<file path="src/rtl/shifter_pkg.sv">
// Shared constants for the pipelined left shifter: datapath widths, stage count
// and the per-stage shift distances.
package shifter_pkg;

  localparam int unsigned DATA_W     = 32;
  localparam int unsigned SHAMT_W    = 5;
  localparam int unsigned NUM_STAGES = 5;

  // Stage k shifts by 2^(NUM_STAGES-1-k): 16, 8, 4, 2, 1.
  function automatic int unsigned stage_shift(input int unsigned k);
    return 32'd1 << (NUM_STAGES - 1 - k);
  endfunction

  // Shift-amount bit that enables stage k.
  function automatic int unsigned stage_sel_bit(input int unsigned k);
    return NUM_STAGES - 1 - k;
  endfunction

endpackage

</file>
<file path="src/rtl/my_leftshift_stage.sv">
// One pipeline stage: optionally shifts left by SHIFT and registers
// valid/data/shamt/tag, loading from upstream only when allowed to advance.
module my_leftshift_stage
  import shifter_pkg::*;
#(
  parameter int unsigned SHIFT   = 1,
  parameter int unsigned SEL_BIT = 0,
  parameter int unsigned TAG_W   = 5
) (
  input  logic               clock,
  input  logic               reset,
  input  logic               adv_i,
  input  logic               up_valid_i,
  input  logic [DATA_W-1:0]  up_data_i,
  input  logic [SHAMT_W-1:0] up_shamt_i,
  input  logic [TAG_W-1:0]   up_tag_i,
  output logic               valid_o,
  output logic [DATA_W-1:0]  data_o,
  output logic [SHAMT_W-1:0] shamt_o,
  output logic [TAG_W-1:0]   tag_o
);

  logic               valid_q, valid_d;
  logic [DATA_W-1:0]  data_q,  data_d;
  logic [SHAMT_W-1:0] shamt_q, shamt_d;
  logic [TAG_W-1:0]   tag_q,   tag_d;

  always_comb begin
    valid_d = valid_q;
    data_d  = data_q;
    shamt_d = shamt_q;
    tag_d   = tag_q;
    if (adv_i) begin
      // Payload loads even for a bubble; stale data in invalid stages is harmless.
      valid_d = up_valid_i;
      data_d  = up_shamt_i[SEL_BIT] ? (up_data_i << SHIFT) : up_data_i;
      shamt_d = up_shamt_i;
      tag_d   = up_tag_i;
    end
  end

  always_ff @(posedge clock) begin
    if (reset) begin
      valid_q <= 1'b0;
      data_q  <= '0;
      shamt_q <= '0;
      tag_q   <= '0;
    end else begin
      valid_q <= valid_d;
      data_q  <= data_d;
      shamt_q <= shamt_d;
      tag_q   <= tag_d;
    end
  end

  assign valid_o = valid_q;
  assign data_o  = data_q;
  assign shamt_o = shamt_q;
  assign tag_o   = tag_q;

endmodule

</file>
<file path="src/rtl/my_32bit_pipelined_leftshifter.sv">
// Five-stage 32-bit logical left shifter with valid/ready on both sides;
// a combinational ready chain lets bubbles collapse under backpressure.
module my_32bit_pipelined_leftshifter
  import shifter_pkg::*;
#(
  parameter int unsigned TAG_W = 5
) (
  input  logic               clock,
  input  logic               reset,
  input  logic               in_valid,
  output logic               in_ready,
  input  logic [DATA_W-1:0]  in_data,
  input  logic [SHAMT_W-1:0] in_shamt,
  input  logic [TAG_W-1:0]   in_tag,
  output logic               out_valid,
  input  logic               out_ready,
  output logic [DATA_W-1:0]  out_data,
  output logic [TAG_W-1:0]   out_tag
);

  logic [NUM_STAGES-1:0] valid_s;
  logic [NUM_STAGES-1:0] adv_s;
  logic [DATA_W-1:0]     data_s  [NUM_STAGES];
  logic [SHAMT_W-1:0]    shamt_s [NUM_STAGES];
  logic [TAG_W-1:0]      tag_s   [NUM_STAGES];

  // A stage may advance if it is empty or the stage after it advances.
  always_comb begin
    adv_s = '0;
    adv_s[NUM_STAGES-1] = out_ready | ~valid_s[NUM_STAGES-1];
    for (int unsigned i = 1; i < NUM_STAGES; i++) begin
      adv_s[NUM_STAGES-1-i] = adv_s[NUM_STAGES-i] | ~valid_s[NUM_STAGES-1-i];
    end
  end

  for (genvar k = 0; k < NUM_STAGES; k++) begin : g_stage
    logic               up_valid;
    logic [DATA_W-1:0]  up_data;
    logic [SHAMT_W-1:0] up_shamt;
    logic [TAG_W-1:0]   up_tag;

    if (k == 0) begin : g_src_in
      assign up_valid = in_valid;
      assign up_data  = in_data;
      assign up_shamt = in_shamt;
      assign up_tag   = in_tag;
    end else begin : g_src_prev
      assign up_valid = valid_s[k-1];
      assign up_data  = data_s[k-1];
      assign up_shamt = shamt_s[k-1];
      assign up_tag   = tag_s[k-1];
    end

    my_leftshift_stage #(
      .SHIFT   (stage_shift(k)),
      .SEL_BIT (stage_sel_bit(k)),
      .TAG_W   (TAG_W)
    ) u_stage (
      .clock      (clock),
      .reset      (reset),
      .adv_i      (adv_s[k]),
      .up_valid_i (up_valid),
      .up_data_i  (up_data),
      .up_shamt_i (up_shamt),
      .up_tag_i   (up_tag),
      .valid_o    (valid_s[k]),
      .data_o     (data_s[k]),
      .shamt_o    (shamt_s[k]),
      .tag_o      (tag_s[k])
    );
  end

  // The last stage's shift amount has no consumer.
  logic [SHAMT_W-1:0] unused_shamt;
  assign unused_shamt = shamt_s[NUM_STAGES-1];

  assign in_ready  = adv_s[0];
  assign out_valid = valid_s[NUM_STAGES-1];
  assign out_data  = data_s[NUM_STAGES-1];
  assign out_tag   = tag_s[NUM_STAGES-1];

endmodule
</file>
<file path="config.mk">
export PLATFORM = ihp-sg13g2
export DESIGN_NAME = my_32bit_pipelined_leftshifter
export DESIGN_NICKNAME = d
export VERILOG_FILES = /design/src/rtl/shifter_pkg.sv /design/src/rtl/my_leftshift_stage.sv /design/src/rtl/my_32bit_pipelined_leftshifter.sv
export SDC_FILE = /design/constraint.sdc
export NUM_CORES = 1
export LEC_CHECK = 0
export ABC_AREA = 0
export BUFFER_PORTS_ARGS = -buffer_cell sg13g2_buf_2
export CORE_UTILIZATION = 54
export DETAILED_ROUTE_END_ITERATION = 10
export GPL_TIMING_DRIVEN = 0
export HOLD_SLACK_MARGIN = 0.02
export PLACE_DENSITY = 0.78
export RECOVER_POWER = 100
export SYNTH_ARGS = -nofsm -noshare
export SYNTH_HDL_FRONTEND = slang
export SYNTH_SLANG_ARGS = --single-unit
</file>
<file path="constraint.sdc">
create_clock -name clock -period 1.1 [get_ports clock]
set_clock_uncertainty 0.05 [all_clocks]
set_input_delay 0.055 -clock clock [delete_from_list [all_inputs] [get_ports clock]]
set_output_delay 0.055 -clock clock [all_outputs]
set_load 0.02 [all_outputs]
</file>
; ---- Yosys cells after proc, flatten, opt, wreduce, memory -nomap -nowiden
; Index checks and enable logic that the tools add are counted.
[classes]
mux = 5
bitwise = 10
[ops]
columns = op, n
row1 = 32-bit 2-to-1 mux, 5
row2 = 1-bit NOT, 5
row3 = 1-bit OR, 5
[totals]
reg_bits = 200
output_inout_bits = 39
elab_cells = 34

; ---- Longest topological paths before layout
[depth]
ltp_word = 6
ltp_mapped = 7

; ---- By module
; Synthesis repeated with hierarchy kept, for this count alone.
[unflattened]
cells_unflattened = 1079
area_unflattened_um2 = 19097.2
[modules_own_cells]
columns = module, n_inst, cells_per_inst, area_per_inst_um2, seq_area_each_um2
row1 = my_leftshift_stage (g_stage[4].u_stage), 1, 226, 4024.3, 2106.5
row2 = my_leftshift_stage (g_stage[3].u_stage), 1, 224, 4018.8, 2106.5
row3 = my_leftshift_stage (g_stage[2].u_stage), 1, 220, 3899.0, 2106.5
row4 = my_leftshift_stage (g_stage[1].u_stage), 1, 210, 3657.5, 2106.5
row5 = my_leftshift_stage (g_stage[0].u_stage), 1, 192, 3432.2, 2106.5
row6 = my_32bit_pipelined_leftshifter, 1, 7, 65.3, 0.0

; ---- Worst setup path after synthesis
; No wires, ideal clock.
[synth_timing]
path_kind = flip-flop to flip-flop
start = register g_stage[4].u_stage.valid_q
end = register g_stage[0].u_stage.data_q[17]
t_arrival_ns = 0.934
required_time_ns = 0.928
slack_ns = -0.005
stages_incl_launch_ff = 7
path_buffers = 3
period_less_slack_ns = 1.105
cell_sequence = dfrbpq_1 -> nor2b_1 -> buf_2 -> and3_2 -> buf_16 -> buf_16 -> mux2_1
[synth_via]
elab_chain_cells = 6
[synth_rtl]
columns = element, line
row1 = from (decl), my_leftshift_stage.sv:23  ; logic valid_q, valid_d;
row2 = from (signal assigned), my_leftshift_stage.sv:49  ; valid_q <= valid_d;
row3 = 1-bit NOT, my_32bit_pipelined_leftshifter.sv:30  ; adv_s[NUM_STAGES-1] = out_ready | ~valid_s[NUM_STAGES-1];
row4 = 1-bit OR, my_32bit_pipelined_leftshifter.sv:30
row5 = 1-bit OR (4 in series), my_32bit_pipelined_leftshifter.sv:32  ; adv_s[NUM_STAGES-1-i] = adv_s[NUM_STAGES-i] | ~valid_s[NUM_STAGES-1-i];
row6 = to (signal assigned), my_leftshift_stage.sv:50  ; data_q <= data_d;
row7 = to (decl), my_leftshift_stage.sv:24  ; logic [DATA_W-1:0] data_q, data_d;
; Every way passes these cells.
; A chain may end at the register's enable or synchronous reset.

; ---- Worst setup path in the final report
[layout_timing]
start = register g_stage[4].u_stage.valid_q
end = register g_stage[3].u_stage.data_q[30]
[layout_via]
elab_chain_cells = 3
[layout_rtl]
columns = element, line
row1 = 1-bit NOT, my_32bit_pipelined_leftshifter.sv:30
row2 = 1-bit OR, my_32bit_pipelined_leftshifter.sv:30
row3 = 1-bit OR, my_32bit_pipelined_leftshifter.sv:32
row4 = to (signal assigned), my_leftshift_stage.sv:50
row5 = to (decl), my_leftshift_stage.sv:24
; Every way passes these cells.

==> results by group <==
Pwr
  • Seq pwr share: 57.3%
  • Internal: ~15 mW
  • Sw Pwr: ~2.9 mW
  • Clock share of power: 37.2%
  • Cell area power density: around 660 nW/um2
  • Total power: 17.8 mW
  • Combinational share of power: 5.5%
  • VDD IR-drop max: 7990 uV
  • Sw frac: 16.2%
  • Lkg Pwr: 731 nW

Global routing
  • First-pass GRT wire length: slightly below 70,000 um
  • Metal4 Track Usage GR: 2.11%
  • Initial antenna violation count: 0
  • GR Util Metal2: 31.2%
  • Metal3 Use GR: between 10% and 20%
  • GRT Overall Usage: 12.0%
  • GRT busiest layer: Metal2
  • Number of global-route vias before repair: 9,703
  • Largest net degree at the start of global routing: 17
  • GR Overflow Total: 0

Placed design
  • Placed Cells: 1,479
  • DP Wirelength: 30,800 um
  • Routability cong.: 0.602
  • Pre-CTS WS: -836 ps
  • Number of port buffers: a little over 80

STA
  • Tcrit/Tclk final: 121%
  • Hold slack: slightly above 60 ps
  • Max-fanout violation count: 1
  • Final Hold Viols: 0
  • Final setup violation count: ~180
  • Max Freq: 0.752 GHz
  • Setup slack after layout: -231 ps
  • Worst slew margin: 87.9%
  • Final min period: 1330 ps
  • RSZ-0062 raised after global routing: yes
  • Slew @ Worst Pin: approximately 300 ps
  • Max Slew Vio Count: 0

Floorplanning
  • Top Ports: 85
  • Row Count: ~50
  • Die Y: 222 um
  • Initial Utilization: roughly 55%
  • Chip width: 222 um
  • # Taps: 0
  • Core Box Area: 34,500 um2
  • Die area: 49,200 um2

Clock network
  • Bufs on Longest Clock Path: 3
  • TritonCTS Buffers: 49
  • Worst-path clk slew: 30 ps
  • Clock Latency Late Sink: 380 ps
  • CTS root buffer: buf_8
  • CTS tree: done
  • H-tree depth: 5
  • CTS Sinks: 200

Worst setup path
  • Crit path depth: 9
  • WP data arrival: around 1500 ps
  • Cell Chain, Critical Path: nor2b_2 -> buf_4 -> buf_8 -> buf_16 -> buf_16 -> buf_16 -> buf_8 -> a221oi_1 -> nor3_1
  • Crit start category: register
  • CP max stage delay: 200 ps
  • Worst EP required: 1270 ps
  • Slowest cell on crit path: dfrbpq_2
  • Buf/Inv on CP: 6
  • Worst R2R Setup Slack: -230 ps
  • CP Capture Type: register
  • Critical Path Most Common Cell: buf_16
  • Crit-path leading delay family: buffers and inverters
  • Worst R2R Path Depth: 9
  • Critical path type: reg2reg
  • Critical path peak fanout: 6

Detailed routing
  • DRT Wirelength: 48,800 um
  • Vias post-DR: ~10,000
  • Residual DRC count: 0
  • Initial DRC Count: 783
  • Vias per cell: 6.27
  • Routed Antenna Nets: 0
  • Pre-Repair DR Iteration Count: 5
  • DR WL/cell: 30.1 um

Cells and area
  • Filler Cell Count: 1,251
  • Most common cell after layout, fill and taps aside: tiehi
  • Share of cells above drive strength 1: 20.7%
  • Non-Filler Instances: approximately 1,600
  • Fin nets: 1,660
  • Sequential Area: 9800 um2
  • Multi-input logic area: roughly 8300 um2
  • Layout area overhead: 43.6%
  • Antenna Cells: 0
  • Most frequent cells in the layout: tiehi (200), dfrbpq_1 (198), nor2b_1 (152)

Yosys
  • Post-synth top flop: dfrbpq_1
  • Post-Synthesis Cells: approximately 1,100
  • Share of the yosys chip area belonging to registers: 52.0%
  • Syn_area_per_cell: 17.3 um2
  • Cell area after synthesis: 18,900 um2
  • Yosys warns: 1
  • #FFs+latches synth: 200
  • Yosys cell types: 24

Run status
  • Failing checks: fanout limit, setup timing
  • Status: finished with violations

Flow run
  • Max Cap Viol: 0

Worst hold path
  • Hold crit path type: in2reg
  • Worst hold stages: 4
## per-stage QoR
stage | utilization (%) | TNS [ps] | area, um2
floorplan | - | 0 | 20300
global placement | 61.0 | -2360 | 21000
detailed placement | 63.2 | -66590 | 21800
CTS | 75.6 | -19950 | 26100
global route | 78.5 | -32730 | 27100
finish | 78.5 | -22190 | 27100
## registers in the layout (all words and copies together), names as in the netlist
register / flops
g_stage.u_stage.data_o: 160
g_stage.u_stage.valid_o: 5
g_stage.u_stage.tag_o: 25
g_stage.u_stage.shamt_o: 10
## tightest hold or removal path: stages
cell	delay (ps)
buf_2	100
buf_1	130
nor2b_1	60
mux2_1	110
## area by class of cell
class	count	share of cell area [%]
buffer	109	5.50
tie	200	5.36
timing repair buffer	283	16.0
inverter	20	0.510
sequential	200	36.2
clock inverter	8	0.161
multi-input combinational	751	30.7
clock buffer	50	5.58
## power groups by stage
stage	combinational [mW]	clock, mW	sequential, mW
2_1_floorplan	0.493	0	10.2
3_3_place_gp	0.675	0	10.3
3_5_place_dp	0.736	0	10.3
4_1_cts	0.891	6.59	10.2
5_1_grt	1.05	6.94	10.2
6_report	0.974	6.62	10.2
## synthesized netlist by cell type, types with 2 or more instances
cell type	instances	area share, %
inv_1	19	0.55
buf_16	4	0.96
mux2_1	80	7.7
nor2_1	95	3.7
buf_1	67	2.6
a21oi_1	54	2.6
buf_8	2	0.25
nor3_1	181	8.7
nand2b_1	17	0.82
o21ai_1	19	0.91
and2_1	2	0.096
buf_4	3	0.23
dfrbpq_1	200	52
nand3_1	28	1.3
buf_2	43	2.1
nor2b_1	153	7.4
a221oi_1	82	6.3
nand3b_1	4	0.27
nand2_1	33	1.3
## worst paths after layout
check                                    from                       endpoint
hold / removal                          reset  g_stage[0].u_stage.data_o[23]
hold reg to reg   g_stage[4].u_stage.tag_o[1]    g_stage[4].u_stage.tag_o[1]
setup reg to reg   g_stage[4].u_stage.valid_o  g_stage[3].u_stage.data_o[30]
setup / recovery   g_stage[4].u_stage.valid_o  g_stage[3].u_stage.data_o[30]
## repair_timing
action,4_1_cts,5_1_grt
pin swaps,39,51
gates resized for setup,238,139
hold endpoints to repair,46,0
setup endpoints to repair,198,197
setup buffers,35,13
hold buffers,51,0
## cells by family after synthesis
logic type	count (synthesis)	synth area share (%)
flip-flops	200	52.0
buffers and inverters	139	6.74
AO/OA/AOI/OAI	155	9.83
multiplexers	80	7.70
other	1	0.0385
AND/OR/NAND/NOR	516	23.7
## layer usage
| metal | share of wire (%) | wire length, um |
|---|---|---|
| Metal5 | 0.059 | 29 |
| Metal4 | 11 | 5130 |
| Metal3 | 37 | 18100 |
| Metal2 | 52 | 25500 |
Note: power is estimated with default switching activity, not from simulation.
